`src/rtl/alu_seq.sv`:
```
// Multi-cycle execute-stage ALU with valid/ready handshakes on both sides.
// Shifts run one bit per cycle. Results and flags are registered and held
// until the consumer accepts them.
// Optional feature: define ALU_SEQ_MUL_EN to enable the iterative shift-add
// multiplier on opcode 111. Without it, 111 returns zero in a single cycle.
module alu_seq #(
  parameter int unsigned W   = 8,
  parameter int unsigned OPW = 3,
  localparam int unsigned SHW = $clog2(W) + 1
) (
  input  logic           clk,
  input  logic           reset,
  input  logic           in_valid,
  output logic           in_ready,
  input  logic [W-1:0]   a,
  input  logic [W-1:0]   b,
  input  logic [W-1:0]   c,
  input  logic [OPW-1:0] op,
  output logic           out_valid,
  input  logic           out_ready,
  output logic [W-1:0]   result,
  output logic           zero,
  output logic           sign,
  output logic           carry,
  output logic           is_equal
);

  localparam logic [OPW-1:0] OpAdd = OPW'(3'd0);
  localparam logic [OPW-1:0] OpSub = OPW'(3'd1);
  localparam logic [OPW-1:0] OpShr = OPW'(3'd2);
  localparam logic [OPW-1:0] OpShl = OPW'(3'd3);
  localparam logic [OPW-1:0] OpPar = OPW'(3'd4);
  localparam logic [OPW-1:0] OpAnd = OPW'(3'd5);
  localparam logic [OPW-1:0] OpXor = OPW'(3'd6);
`ifdef ALU_SEQ_MUL_EN
  localparam logic [OPW-1:0] OpMul = OPW'(3'd7);
`endif
  localparam logic [W:0]     WVal  = (W + 1)'(W);

  typedef enum logic [1:0] {StIdle, StBusy, StDone} state_e;

  state_e         state_q, state_d;
  logic [W-1:0]   work_q, work_d;     // shift operand, or multiplier bits
  logic [SHW-1:0] cnt_q, cnt_d;
  logic [OPW-1:0] op_q, op_d;
  logic [W-1:0]   result_q, result_d;
  logic           carry_q, carry_d;
  logic           zero_q, zero_d;
  logic           sign_q, sign_d;
  logic           eq_q, eq_d;
  logic           finish;
  logic [W-1:0]   fin_val;
`ifdef ALU_SEQ_MUL_EN
  logic [2*W-1:0] prod_q, prod_d;
  logic [2*W-1:0] mcand_q, mcand_d;
  logic [2*W-1:0] prod_sum;
`endif

  assign in_ready  = (state_q == StIdle);
  assign out_valid = (state_q == StDone);
  assign result    = result_q;
  assign carry     = carry_q;
  assign zero      = zero_q;
  assign sign      = sign_q;
  assign is_equal  = eq_q;

  // Next-state, datapath and flag computation.
  always_comb begin
    state_d  = state_q;
    work_d   = work_q;
    cnt_d    = cnt_q;
    op_d     = op_q;
    result_d = result_q;
    carry_d  = carry_q;
    zero_d   = zero_q;
    sign_d   = sign_q;
    eq_d     = eq_q;
    finish   = 1'b0;
    fin_val  = '0;
`ifdef ALU_SEQ_MUL_EN
    prod_d   = prod_q;
    mcand_d  = mcand_q;
    prod_sum = '0;
`endif
    unique case (state_q)
      StIdle: begin
        if (in_valid) begin
          op_d    = op;
          eq_d    = (a == c);
          zero_d  = 1'b0;
          sign_d  = 1'b0;
          carry_d = 1'b0;
          work_d  = a;
          case (op)
            OpShr, OpShl: begin
              cnt_d = ({1'b0, b} >= WVal) ? SHW'(W) : SHW'(b);
              if (cnt_d == '0) begin
                finish  = 1'b1;
                fin_val = a;
              end else begin
                state_d = StBusy;
              end
            end
`ifdef ALU_SEQ_MUL_EN
            OpMul: begin
              prod_d  = '0;
              mcand_d = {{W{1'b0}}, a};
              work_d  = b;
              cnt_d   = SHW'(W);
              state_d = StBusy;
            end
`endif
            default: begin
              finish = 1'b1;
              case (op)
                OpAdd: {carry_d, fin_val} = {1'b0, a} + {1'b0, b};
                OpSub: {carry_d, fin_val} = {1'b0, a} - {1'b0, b};
                OpPar: begin
                  fin_val = a;
                  fin_val[b[SHW-2:0]] = ^a;
                end
                OpAnd: fin_val = a & b;
                OpXor: fin_val = a ^ b;
                default: fin_val = '0;
              endcase
            end
          endcase
        end
      end
      StBusy: begin
        cnt_d = cnt_q - SHW'(1);
`ifdef ALU_SEQ_MUL_EN
        if (op_q == OpMul) begin
          prod_sum = prod_q + (work_q[0] ? mcand_q : '0);
          prod_d   = prod_sum;
          mcand_d  = mcand_q << 1;
          work_d   = work_q >> 1;
          if (cnt_q == SHW'(1)) begin
            finish  = 1'b1;
            fin_val = prod_sum[W-1:0];
            carry_d = |prod_sum[2*W-1:W];
          end
        end else
`endif
        begin
          if (op_q == OpShr) begin
            carry_d = work_q[0];
            work_d  = work_q >> 1;
          end else begin
            carry_d = work_q[W-1];
            work_d  = work_q << 1;
          end
          if (cnt_q == SHW'(1)) begin
            finish  = 1'b1;
            fin_val = work_d;
          end
        end
      end
      StDone: begin
        if (out_ready) state_d = StIdle;
      end
      default: state_d = StIdle;
    endcase
    // Result and zero/sign only change when an operation completes.
    if (finish) begin
      state_d  = StDone;
      result_d = fin_val;
      zero_d   = (fin_val == '0);
      sign_d   = fin_val[W-1];
    end
  end

  // State and datapath registers; reset aborts any operation in flight.
  always_ff @(posedge clk or posedge reset) begin
    if (reset) begin
      state_q  <= StIdle;
      work_q   <= '0;
      cnt_q    <= '0;
      op_q     <= '0;
      result_q <= '0;
      carry_q  <= 1'b0;
      zero_q   <= 1'b0;
      sign_q   <= 1'b0;
      eq_q     <= 1'b0;
`ifdef ALU_SEQ_MUL_EN
      prod_q   <= '0;
      mcand_q  <= '0;
`endif
    end else begin
      state_q  <= state_d;
      work_q   <= work_d;
      cnt_q    <= cnt_d;
      op_q     <= op_d;
      result_q <= result_d;
      carry_q  <= carry_d;
      zero_q   <= zero_d;
      sign_q   <= sign_d;
      eq_q     <= eq_d;
`ifdef ALU_SEQ_MUL_EN
      prod_q   <= prod_d;
      mcand_q  <= mcand_d;
`endif
    end
  end

endmodule
```
`config.mk`:
```
export PLATFORM = ihp-sg13g2
export DESIGN_NAME = alu_seq
export DESIGN_NICKNAME = d
export VERILOG_FILES = /design/src/rtl/alu_seq.sv
export SDC_FILE = /design/constraint.sdc
export NUM_CORES = 1
export LEC_CHECK = 0
export CORE_UTILIZATION = 70
export CTS_CLUSTER_DIAMETER = 40
export CTS_CLUSTER_SIZE = 7
export DETAILED_ROUTE_END_ITERATION = 8
export DONT_BUFFER_PORTS = 1
export GPL_ROUTABILITY_DRIVEN = 0
export PLACE_DENSITY = 0.89
export SETUP_SLACK_MARGIN = 0.3
export SYNTH_ARGS = -nofsm -noshare
export SYNTH_HDL_FRONTEND = slang
export SYNTH_SLANG_ARGS = --single-unit
```
`constraint.sdc`:
```
create_clock -name clk -period 4.1 [get_ports clk]
set_input_delay 0.205 -clock clk [delete_from_list [all_inputs] [get_ports clk]]
set_output_delay 0.205 -clock clk [all_outputs]
set_load 0.03 [all_outputs]
```
Yosys cells after proc, flatten, opt, wreduce, memory -nomap -nowiden
Cells that the tools add are included.
{"block": "classes", "n_addsub": 3, "n_lt_le_gt_ge": 3, "eq_ne": 18, "mux": 36, "bitwise_logic": 2, "n_reduce_logical": 15}
{"operator": "8-bit 2-to-1 mux", "count": 6}
{"operator": "8-bit one-hot mux with 5 select lines", "count": 1}
{"operator": "8-bit one-hot mux with 2 select lines", "count": 2}
{"operator": "1-bit 2-to-1 mux", "count": 12}
{"operator": "4-bit 2-to-1 mux", "count": 3}
{"operator": "2-bit 2-to-1 mux", "count": 5}
{"operator": "8-bit by 8-bit adder with 9-bit output", "count": 1}
{"operator": "3-bit by 2-bit == test with 1-bit output (second input constant)", "count": 3}
{"operator": "3-bit == test (second input constant)", "count": 3}
{"operator": "8-bit by 8-bit subtractor with 9-bit output", "count": 1}
{"operator": "8-bit AND", "count": 1}
{"operator": "8-bit bitwise mux", "count": 1}
{"operator": "8-bit == test", "count": 1}
{"operator": "8-bit by 4-bit greater-or-equal comparator with 1-bit output (second input constant)", "count": 1}
{"operator": "8-bit logical NOT", "count": 1}
{"operator": "4-bit one-hot mux with 2 select lines", "count": 1}
{"operator": "8-bit XOR reduction", "count": 1}
{"operator": "8-bit XOR", "count": 1}
{"operator": "3-bit by 1-bit inequality test with 1-bit output (second input constant)", "count": 2}
{"operator": "1-bit one-hot mux with 2 select lines", "count": 3}
{"operator": "2-bit one-hot mux with 3 select lines", "count": 1}
{"operator": "2-bit AND reduction", "count": 3}
{"operator": "2-bit nonzero test", "count": 3}
{"operator": "5-bit AND reduction", "count": 1}
{"operator": "18 further kinds", "count": 19}
{"block": "totals", "ff_bits": 29, "inputBits": 31, "output_inout_bits": 14, "wordCells": 86}

Logic depth before layout (Yosys ltp)
Gate-level depths: netlist (run 1).
{"block": "depth", "ltp_word": 11, "ltp_mapped": 12, "depth_no_buf": 9}

Least setup slack after synthesis (run 1)
Ideal clock, no wire load.
{"block": "synth_path", "path_kind": "input port to flip-flop", "startpoint": "input a[7]", "endpoint": "register zero_q (netlist: zero)", "setup_time_ns": 0.129, "arrival_time_ns": 1.456, "t_required_ns": 3.971, "setup_slack_ns": 2.515, "path_stages": 10, "n_path_buf": 1, "path_cell_list": "buf_4 -> xor2_1 -> xnor2_1 -> xnor2_1 -> a221oi_1 -> o21ai_1 -> a221oi_1 -> and4_1 -> nand4_1 -> o21ai_1"}
{"block": "synth_between", "elab_chain_len": 8, "word_cells_on_any_way": 13, "classes_between": "add/sub: 2; mux: 7; bitwise: 2; reduce/logical: 2"}
{"element": "start: declaration", "line": "15", "source": "input logic [W-1:0] a,"}
{"element": "parallel branches: the longest is 3 deep, another holds 8-bit by 8-bit subtractor with 9-bit output"}
{"element": "8-bit 2-to-1 mux (*)", "line": "94", "source": "case (op)"}
{"element": "8-bit 2-to-1 mux (*)", "line": "87", "source": "if (in_valid) begin"}
{"element": "8-bit one-hot mux with 2 select lines (*)", "line": "85", "source": "unique case (state_q)"}
{"element": "8-bit logical NOT (*)", "line": "168", "source": "zero_d = (fin_val == '0);"}
{"element": "1-bit 2-to-1 mux (*)", "line": "165", "source": "if (finish) begin"}
{"element": "end signal: assignment", "line": "196", "source": "zero_q <= zero_d;"}
{"element": "end: declaration", "line": "48", "source": "logic zero_q, zero_d;"}
Every way passes the cells marked *.
A chain may end at the register's enable or synchronous reset.

Worst setup path after layout (run 1)
{"block": "layout_path", "startpoint": "register state_q[1]", "endpoint": "register zero_q (netlist: zero)"}
{"block": "layout_between", "elab_chain_len": 4, "word_cells_on_any_way": 9, "classes_between": "eq/ne: 1; mux: 3; reduce/logical: 5"}
{"element": "start: declaration", "line": "42", "source": "state_e state_q, state_d;"}
{"element": "start signal: assignment", "line": "176", "source": "state_q <= StIdle;"}
{"element": "start signal: assignment", "line": "190", "source": "state_q <= state_d;"}
{"element": "2-bit by 1-bit == test with 1-bit output / 2-bit logical NOT (equally long branches)", "line": "85"}
{"element": "8-bit one-hot mux with 2 select lines / 1-bit one-hot mux with 2 select lines (equally long branches)", "line": "85"}
{"element": "8-bit logical NOT / 2-bit nonzero test (equally long branches)"}
{"element": "1-bit 2-to-1 mux / 2-bit AND reduction (equally long branches)"}
Several ways; a longest one is shown, not always the timed one.

==> results.py, run 1 <==
metrics = {
    "timing": {
        "fin_tns_setup_ps": 0,
        "drv_fanout": 0,
        "tightest_slew_ps": 455.7,
        "max_freq_ghz": 0.5866,
        "grt_setup_unrepaired": "no",
        "report.final.slew_viol_count": 0,
        "fin_crit_ps": 1705,
        "relSlewSlack_pct": 81.83,
        "fin_crit_sh_pct": 41.58,
        "setup_ws_ps": 2395,
        "final-setup-viol-count": 0,
        "hold_viol_final": 0,
        "skew_ps": 5.366,
    },
    "global_routing": {
        "antenna_found_initial": 0,
        "grt_overflow": 0,
        "grt_first_pass_wirelength_um": 18550,
        "grt_pass1_vias": 2959,
        "grt_max_degree": 18,
        "track_usage_pct": 11.10,
    },
    "routing": {
        "wl_per_cell_um": 27.93,
        "highest_layer": "Metal5",
        "num_vias": 3082,
        "drt-total-wl_um": 11540,
        "postRouteAntennaNets": 0,
        "wl_metal2_um": 5327,
        "drc_errors": 0,
        "dr_wl_metal4_um": 1238,
        "viasPerCell": 7.462,
        "wl_metal3_um": 4958,
        "drt-pass1-iter-count": 5,
        "drtIter0Drc": 332,
    },
    "layout": {
        "drive_above_1_share_pct": 3.148,
        "area_delta_synth_final_pct": -2.277,
        "nNetsFinal": 443,
        "mostFrequentLayoutCells": "41 x nand2_1, 39 x o21ai_1, 37 x nor2_1",
        "n_antenna_cell": 0,
        "n_fill_cell": 351,
        "multi_input_area_um2": 3400,
        "layout_commonest_cell": "nand2_1",
        "ff_latch_area_um2": 1421,
    },
    "cts": {
        "hold_buffers": 0,
        "cts_made_buffers": 9,
        "clk_pin_slew_ps": 40,
        "clkSinkCount": 29,
        "htree_levels": 3,
        "post-cts-setup-buffers": 0,
        "cts_tree": "built",
        "cts_root_buf": "buf_4",
        "clock_path_buffers": 2,
        "clock_latency_ps": 220,
        "post_cts_resized": 0,
    },
    "status": {
        "outcome": "finished clean",
    },
    "logic_synthesis": {
        "ys_ff_latch": 29,
        "avgSynthCellArea_um2": 12.68,
        "synth_nets": 452,
        "syn-cell-area_um2": 5340,
        "ys_types": 33,
        "ys_warn_count": 1,
        "syn-instance-count": 421,
        "yosysSeqAreaShare_pct": 26.61,
    },
    "worst_setup_path": {
        "path_cells": "nor2b_1 -> nand2_1 -> nor4_1 -> buf_1 -> a221oi_1 -> and3_1 -> o21ai_1 -> a22oi_1 -> nand4_1 -> o21ai_1",
        "crit_top_cell": "o21ai_1",
        "crit_buf_inv": 1,
        "critPathTopFamily": "simple AND/OR/NAND/NOR gates",
        "endpoint_kind": "register",
        "cp_slowest_cell": "nor4_1",
        "setup.worst_path.start_class": "register",
        "cp_slowest_stage_delay_ps": 320,
        "critPathArrivalTime_ps": 1800,
        "required_ps": 4190,
        "path_max_fanout": 8,
        "path_class": "reg -> reg",
    },
    "die": {
        "initial_core_util_pct": 73.91,
        "die_h_um": 122.3,
        "nWellTaps": 0,
        "core-area_um2": 7225,
        "row_count": 22,
        "io_pins": 45,
        "die_w_um": 122.3,
        "die_area_um2": 14970,
    },
    "worst_hold_path": {
        "hp-class": "in -> reg",
    },
    "placement": {
        "dp_slack_ps": 2382,
        "hpwlAfterDp_um": 9174,
        "portBuffers": 0,
    },
    "power_and_ir_drop": {
        "p_leak_nw": 150.0,
        "power_density_nw_per_um2": 238.9,
        "ir_drop_uv": 1997,
    },
    "job": {
        "maxCapViolations": 0,
    },
}
-- path summary, 6_finish.rpt --
check | startpoint | slack (ps) | cells past startpoint | to
hold / removal | op[1] | 80 | 2 | op_q[1]$_DFFE_PP0P_
hold reg to reg | op_q[2]$_DFFE_PP0P_ | 290 | 2 | op_q[2]$_DFFE_PP0P_
setup / recovery | state_q[1]$_DFFE_PP0P_ | 2400 | 10 | zero$_DFFE_PP0P_
max in group asynchronous | reset | 3270 | 3 | op_q[0]$_DFFE_PP0P_
min in group asynchronous | reset | 290 | 1 | result[7]$_DFFE_PP0P_
setup reg to reg | state_q[1]$_DFFE_PP0P_ | 2400 | 10 | zero$_DFFE_PP0P_
-- cell families (layout without fill, tap and decap cells) --
| logic type | count (synthesis) | in the layout | synth area share, % |
|---|---|---|---|
| AO/OA/AOI/OAI | 107 | 107 | 21.46 |
| XOR/XNOR | 29 | 29 | 7.884 |
| buffers and inverters | 62 | 54 | 9.719 |
| flip-flops | 29 | 29 | 26.61 |
| multiplexers | 14 | 14 | 4.758 |
| AND/OR/NAND/NOR | 180 | 180 | 29.57 |
-- report_power, final --
group	switching, mW	internal, mW
clock network	0.0664	0.0822
logic	0.260	0.170
registers	0.106	0.562
-- final cells by class --
type / instances / share of cell area (%)
multi-input cells: 330 / 65.16
flip-flops and latches: 29 / 27.23
inverters: 30 / 3.129
clock buffers: 9 / 2.503
repair buffers: 12 / 1.669
clock inverters: 3 / 0.3129
-- flip-flops by register name, indices dropped and copies added, names as in the netlist --
| name | count |
|---|---|
| zero | 1 |
| op_q | 3 |
| sign | 1 |
| state_q | 2 |
| carry | 1 |
| is_equal | 1 |
| cnt_q | 4 |
| work_q | 8 |
| result | 8 |
-- cell usage after synthesis (all sizes together) --
cell,number,area share (%)
nand2,42,5.8
o21ai,39,6.6
nor2,37,5.0
buf,32,6.7
inv,30,3.1
dfrbpq,29,27
a21oi,21,3.6
a221oi,21,5.7
xnor2,21,5.7
nand2b,20,3.4
a22oi,18,3.7
nor3,16,2.7
mux2,14,4.8
nand3,11,1.9
nor2b,11,1.9
or2,11,1.9
nand4,10,2.0
and2,9,1.5
a21o,8,1.9
xor2,8,2.2
nor4,6,1.6
or4,3,0.82
and3,1,0.24
and4,1,0.27
nand3b,1,0.24
or3,1,0.24
-- routing by layer --
layer,GRT usage (%),vias up
Metal1,-,1476
Metal3,16.41,227
Metal5,0,-
Metal2,28.32,1373
Metal4,1.216,6
-- per-stage QoR --
stage | power [mW] | utilization, % | std cells | hold slack [ps] | area [µm²]
5_1_grt | 1.322 | 72.23 | 413 | 72.99 | 5218
4_1_cts | 1.245 | 72.23 | 413 | 82.72 | 5218
3_5_place_dp | 1.095 | 70.19 | 401 | 289.8 | 5071
2_1_floorplan | 1.008 | - | 421 | 263.3 | 5340
3_3_place_gp | 1.086 | 70.19 | 401 | 277.0 | 5071
6_report | 1.247 | 72.23 | 413 | 84.93 | 5218
No activity file was read; power rests on OpenSTA's default activity.
==> inputs of run 2 (changes only) <==
--- a/config.mk
+++ b/config.mk
@@ -5,13 +5,13 @@
 export SDC_FILE = /design/constraint.sdc
 export NUM_CORES = 1
 export LEC_CHECK = 0
-export CORE_UTILIZATION = 70
+export CORE_UTILIZATION = 65
 export CTS_CLUSTER_DIAMETER = 40
 export CTS_CLUSTER_SIZE = 7
 export DETAILED_ROUTE_END_ITERATION = 8
 export DONT_BUFFER_PORTS = 1
 export GPL_ROUTABILITY_DRIVEN = 0
-export PLACE_DENSITY = 0.89
+export PLACE_DENSITY = 0.83
 export SETUP_SLACK_MARGIN = 0.3
 export SYNTH_ARGS = -nofsm -noshare
 export SYNTH_HDL_FRONTEND = slang
==> constraint.sdc (replaced) <==
create_clock -name clk -period 1.65 [get_ports clk]
set_input_delay 0.0825 -clock clk [delete_from_list [all_inputs] [get_ports clk]]
set_output_delay 0.0825 -clock clk [all_outputs]
set_load 0.03 [all_outputs]
==> results.py, run 2 (synthesis results as in run 1) <==
metrics = {
    "worst_setup_path": {
        "critPathTopFamily": "simple AND/OR/NAND/NOR gates",
        "critPathArrivalTime_ps": 1600,
        "path_max_fanout": 3,
        "regToRegStartpoint": "state_q[0]$_DFFE_PP0P_",
        "crit_top_cell": "buf_1",
        "path_class": "reg -> reg",
        "setup.worst_path.start_class": "register",
        "cp_slowest_stage_delay_ps": 230,
        "cp_slowest_cell": "or4_1",
        "required_ps": 1760,
        "path_cells": "nor2b_2 -> nand2_2 -> or4_1 -> nand2_2 -> nand4_1 -> buf_1 -> buf_1 -> buf_1 -> buf_1 -> buf_1 -> buf_1 -> buf_1 -> and2_1",
        "crit_cells": 13,
        "ff2ff_setup_slack_ps": 150,
        "r2r-end": "result[0]$_DFFE_PP0P_",
        "crit_buf_inv": 7,
        "reg2reg_depth": 13,
        "crit_start": "state_q[0]$_DFFE_PP0P_",
        "endpoint_kind": "register",
    },
    "status": {
        "outcome": "finished clean",
    },
    "placement": {
        "hpwlAfterDp_um": 9298,
        "portBuffers": 0,
    },
    "routing": {
        "postRouteAntennaNets": 0,
        "drt-total-wl_um": 12390,
        "num_vias": 3306,
        "viasPerCell": 7.250,
        "drt-pass1-iter-count": 5,
        "drtIter0Drc": 395,
        "wl_per_cell_um": 27.16,
        "drc_errors": 0,
    },
    "cts": {
        "clk_pin_slew_ps": 40,
        "cts_tree": "built",
        "cts_made_buffers": 9,
        "clock_latency_ps": 220,
        "clkSinkCount": 29,
        "clock_path_buffers": 2,
        "htree_levels": 3,
        "cts_root_buf": "buf_4",
    },
    "worst_hold_path": {
        "hp-class": "in -> reg",
        "hold_path_startpoint": "b[2]",
        "hold_path_end": "cnt_q[2]$_DFFE_PP0P_",
        "whs_path_depth": 2,
    },
    "layout": {
        "mostFrequentLayoutCells": "44 x buf_1, 39 x o21ai_1, 39 x nand2_1",
        "area_delta_synth_final_pct": 5.878,
        "layout_commonest_cell": "buf_1",
        "utilization_pct": 72.06,
        "drive_above_1_share_pct": 8.553,
        "nNetsFinal": 486,
        "n_antenna_cell": 0,
    },
    "timing": {
        "fin_crit_sh_pct": 90.65,
        "tightest_slew_ps": 313.7,
        "grt_setup_unrepaired": "yes",
        "final-setup-viol-count": 0,
        "fin_tns_setup_ps": 0,
        "skew_ps": 7.968,
        "relSlewSlack_pct": 87.49,
        "report.final.slew_viol_count": 0,
        "hold_viol_final": 0,
        "fin_crit_ps": 1496,
        "max_freq_ghz": 0.6686,
        "drv_fanout": 0,
    },
    "power_and_ir_drop": {
        "p_leak_nw": 163.8,
        "finalPower_mw": 3.278,
        "power_density_nw_per_um2": 579.7,
        "ir_drop_uv": 9432,
    },
    "global_routing": {
        "grt_first_pass_wirelength_um": 19460,
        "grt_pass1_vias": 3074,
        "grt_max_degree": 18,
        "track_usage_pct": 10.87,
        "grt_overflow": 0,
        "antenna_found_initial": 0,
    },
    "die": {
        "core-area_um2": 7845,
        "die_w_um": 125.6,
        "die_h_um": 125.6,
        "initial_core_util_pct": 68.06,
        "nWellTaps": 0,
        "row_count": 23,
        "die_area_um2": 15780,
        "io_pins": 45,
    },
    "job": {
        "maxCapViolations": 0,
    },
}
==> run 2: changes by cell type in the layout (fill, tap and decap cells not counted), moves of 3 or more <==
cell / before / now
dlygate4sd3_1: 0 / 3
nor2b_1: 11 / 8
buf_2: 0 / 8
buf_1: 12 / 44
nor2b_2: 0 / 3
==> run 2: worst max path at each step <==
stage / endpoint / slack, ps
after floorplan: result[7]$_DFFE_PP0P_ / 220
after global placement: result[7]$_DFFE_PP0P_ / 40
after detailed placement: zero$_DFFE_PP0P_ / -70
after CTS: zero$_DFFE_PP0P_ / 170
after global routing: zero$_DFFE_PP0P_ / 70
final: result[0]$_DFFE_PP0P_ / 150
==> run 2: final cells by class <==
cell class                      instances  area [µm²]
Timing Repair Buffer                   55       440.9
Clock inverter                          3       16.33
Inverter                               30       165.1
Multi-Input combinational cell        330        3476
Clock buffer                            9       130.6
Fill cell                             393        2192
Sequential cell                        29        1424
==> run 2: metrics by stage <==
stage	hold slack (ps)	worst slack (ps)	cells	instance area (µm²)
3_5_place_dp	196.8	-66.27	411	5149
4_1_cts	1.621	170.3	439	5467
5_1_grt	12.71	67.19	456	5654
6_report	12.11	154.2	456	5654
2_1_floorplan	210.5	218.4	421	5345
3_3_place_gp	206.4	35.11	411	5149
==> run 2: power by group <==
part | switching [mW] | internal [mW] | total [mW]
Combinational | 0.703 | 0.519 | 1.22
Sequential | 0.276 | 1.40 | 1.68
Clock | 0.174 | 0.204 | 0.378
==> run 2: repair_timing <==
| item | CTS | global route |
|---|---|---|
| hold buffers | 2 | 1 |
| pin swaps | 8 | 23 |
| hold endpoints to repair | 2 | 1 |
| setup buffers | 14 | 16 |
| endpoints found under the setup margin | 6 | 8 |
| resized for setup | 9 | 13 |
==> run 2: worst reg2reg max path, stage by stage (launching register included) <==
cell	delay [ps]
dfrbpq_2	190
nor2b_2	110
nand2_2	70
or4_1	230
nand2_2	50
nand4_1	140
buf_1	110
buf_1	70
buf_1	70
buf_1	70
buf_1	70
buf_1	70
buf_1	70
and2_1	70
==> run 2: routing by layer <==
metal	global-route usage (%)	routed length, µm	vias up	part of all wire [%]
Metal1	-	-	1564	-
Metal2	27.35	5907	1509	48
Metal3	16.13	5068	227	41
Metal4	1.600	1362	6	11
Metal5	0	48	-	0.39
==> inputs of run 3 (changes only) <==
--- a/config.mk
+++ b/config.mk
@@ -5,13 +5,13 @@
 export SDC_FILE = /design/constraint.sdc
 export NUM_CORES = 1
 export LEC_CHECK = 0
-export CORE_UTILIZATION = 65
+export CORE_UTILIZATION = 70
 export CTS_CLUSTER_DIAMETER = 40
 export CTS_CLUSTER_SIZE = 7
 export DETAILED_ROUTE_END_ITERATION = 8
 export DONT_BUFFER_PORTS = 1
 export GPL_ROUTABILITY_DRIVEN = 0
-export PLACE_DENSITY = 0.83
+export PLACE_DENSITY = 0.89
 export SETUP_SLACK_MARGIN = 0.3
 export SYNTH_ARGS = -nofsm -noshare
 export SYNTH_HDL_FRONTEND = slang
==> constraint.sdc (replaced) <==
create_clock -name clk -period 1.8 [get_ports clk]
set_input_delay 0.09 -clock clk [delete_from_list [all_inputs] [get_ports clk]]
set_output_delay 0.09 -clock clk [all_outputs]
set_load 0.03 [all_outputs]
==> results.py, run 3 (synthesis results as in run 1) <==
metrics = {
    "cts": {
        "cts_root_buf": "buf_4",
        "clk_pin_slew_ps": 40,
        "cts_tree": "built",
        "clock_path_buffers": 2,
        "htree_levels": 3,
        "cts_made_buffers": 9,
        "clock_latency_ps": 220,
        "clkSinkCount": 29,
    },
    "worst_setup_path": {
        "ff2ff_setup_slack_ps": 290,
        "critPathTopFamily": "compound AO/OA/AOI/OAI gates",
        "crit_start": "op_q[1]$_DFFE_PP0P_",
        "path_max_fanout": 3,
        "cp_slowest_cell": "mux2_2",
        "regToRegStartpoint": "op_q[1]$_DFFE_PP0P_",
        "setup.worst_path.start_class": "register",
        "path_cells": "inv_2 -> nor3_2 -> buf_2 -> mux2_2 -> a221oi_1 -> and3_1 -> o21ai_1 -> a22oi_1 -> nand4_1 -> o21ai_1",
        "required_ps": 1890,
        "crit_buf_inv": 2,
        "crit_top_cell": "o21ai_1",
        "cp_slowest_stage_delay_ps": 200,
        "critPathArrivalTime_ps": 1600,
        "endpoint_kind": "register",
        "path_class": "reg -> reg",
    },
    "layout": {
        "utilization_pct": 75.92,
        "drive_above_1_share_pct": 6.422,
        "n_antenna_cell": 0,
        "nNetsFinal": 466,
        "n_fill_cell": 336,
        "area_delta_synth_final_pct": 2.718,
        "design_area_um2": 5485,
        "mostFrequentLayoutCells": "39 x o21ai_1, 39 x nand2_1, 36 x nor2_1",
        "layout.cells.non_filler": 436,
    },
    "routing": {
        "num_vias": 3197,
        "drc_errors": 0,
        "drt-pass1-iter-count": 5,
        "drt-total-wl_um": 12100,
        "postRouteAntennaNets": 0,
        "drtIter0Drc": 341,
        "viasPerCell": 7.333,
        "wl_per_cell_um": 27.75,
    },
    "global_routing": {
        "antenna_found_initial": 0,
        "grt_pass1_vias": 2933,
        "track_usage_pct": 11.29,
        "grt_max_degree": 18,
        "grt_overflow": 0,
        "grt_first_pass_wirelength_um": 18630,
    },
    "placement": {
        "dp_slack_ps": 158.6,
        "portBuffers": 0,
        "placed_cell_area_um2": 5108,
        "placed_cells": 406,
        "hpwlAfterDp_um": 9321,
    },
    "die": {
        "initial_core_util_pct": 73.91,
        "io_pins": 45,
        "die_h_um": 122.3,
        "nWellTaps": 0,
        "core-area_um2": 7225,
        "row_count": 22,
        "die_w_um": 122.3,
        "die_area_um2": 14970,
    },
    "status": {
        "outcome": "finished clean",
    },
    "timing": {
        "tightest_slew_ps": 404.1,
        "grt_setup_unrepaired": "yes",
        "report.final.slew_viol_count": 0,
        "fin_tns_setup_ps": 0,
        "fin_crit_ps": 1515,
        "drv_fanout": 0,
        "relSlewSlack_pct": 83.88,
        "skew_ps": 9.507,
        "hold_viol_final": 0,
        "final-setup-viol-count": 0,
        "max_freq_ghz": 0.6602,
        "fin_crit_sh_pct": 84.16,
        "setup_ws_ps": 285.2,
    },
    "worst_hold_path": {
        "hp-class": "in -> reg",
        "hold_path_startpoint": "b[2]",
    },
    "power_and_ir_drop": {
        "power_density_nw_per_um2": 543.3,
        "ir_drop_uv": 5074,
        "p_leak_nw": 137.2,
    },
    "job": {
        "maxCapViolations": 0,
    },
}
-- run 3: cell count changes in the layout (fill, tap and decap cells not counted), moves of 2 or more --
cell,previous run,this run
buf_1,44,28
buf_2,8,2
a21oi_1,19,21
a21oi_2,2,0
nor2b_1,8,10
nor2b_2,3,1
-- run 3: layer usage --
metal / routed length, µm / part of all wire (%) / vias up / GRT usage [%]
Metal1: - / - / 1515 / -
Metal2: 5441 / 45 / 1443 / 28.51
Metal3: 5147 / 43 / 237 / 16.86
Metal4: 1497 / 12 / 2 / 1.344
Metal5: 10 / 0.083 / - / 0
-- run 3: final timing paths --
kind / depth (start not counted) / endpoint
worst min-delay path: 2 / cnt_q[2]$_DFFE_PP0P_
worst max register to register: 10 / zero$_DFFE_PP0P_
worst max-delay path: 10 / zero$_DFFE_PP0P_
max in group asynchronous: 3 / cnt_q[0]$_DFFE_PP0P_
worst min register to register: 2 / work_q[3]$_DFFE_PP0P_
min in group asynchronous: 1 / work_q[5]$_DFFE_PP0P_
-- run 3: timing repair --
item | CTS | global route
endpoints found under the hold margin | 2 | 1
setup buffers | 1 | 14
resized for setup | 7 | 8
setup endpoints to repair | 1 | 3
hold buffers | 2 | 1
pin swaps | 1 | 13
-- run 3: cell type report --
cell class	count	area [µm²]	share of cell area, %
multi-input cells	330	3442	62.75
flip-flops and latches	29	1422	25.93
clock inverters	3	16.33	0.2977
repair buffers	35	308.4	5.624
clock buffers	9	130.6	2.382
inverters	30	165.1	3.010
-- run 3: worst register-to-register path, stage delays in order, from the launching register on --
cell	delay, ps
dfrbpq_1	190
inv_2	40
nor3_2	130
buf_2	140
mux2_2	200
a221oi_1	140
and3_1	150
o21ai_1	60
a22oi_1	110
nand4_1	120
o21ai_1	110
-- run 3: stage by stage --
stage | hold slack, ps | power, mW
after floorplan | 218.0 | 2.295
after global placement | 210.7 | 2.480
after detailed placement | 223.8 | 2.507
after CTS | 4.390 | 2.894
after global routing | 4.873 | 3.141
final | 15.70 | 2.980
-- run 3: report_power, final --
| part | internal [mW] | total [mW] | switching [mW] |
|---|---|---|---|
| clock network | 0.187 | 0.351 | 0.163 |
| logic | 0.460 | 1.09 | 0.630 |
| registers | 1.28 | 1.54 | 0.257 |
| total | 1.93 | 2.98 | 1.05 |
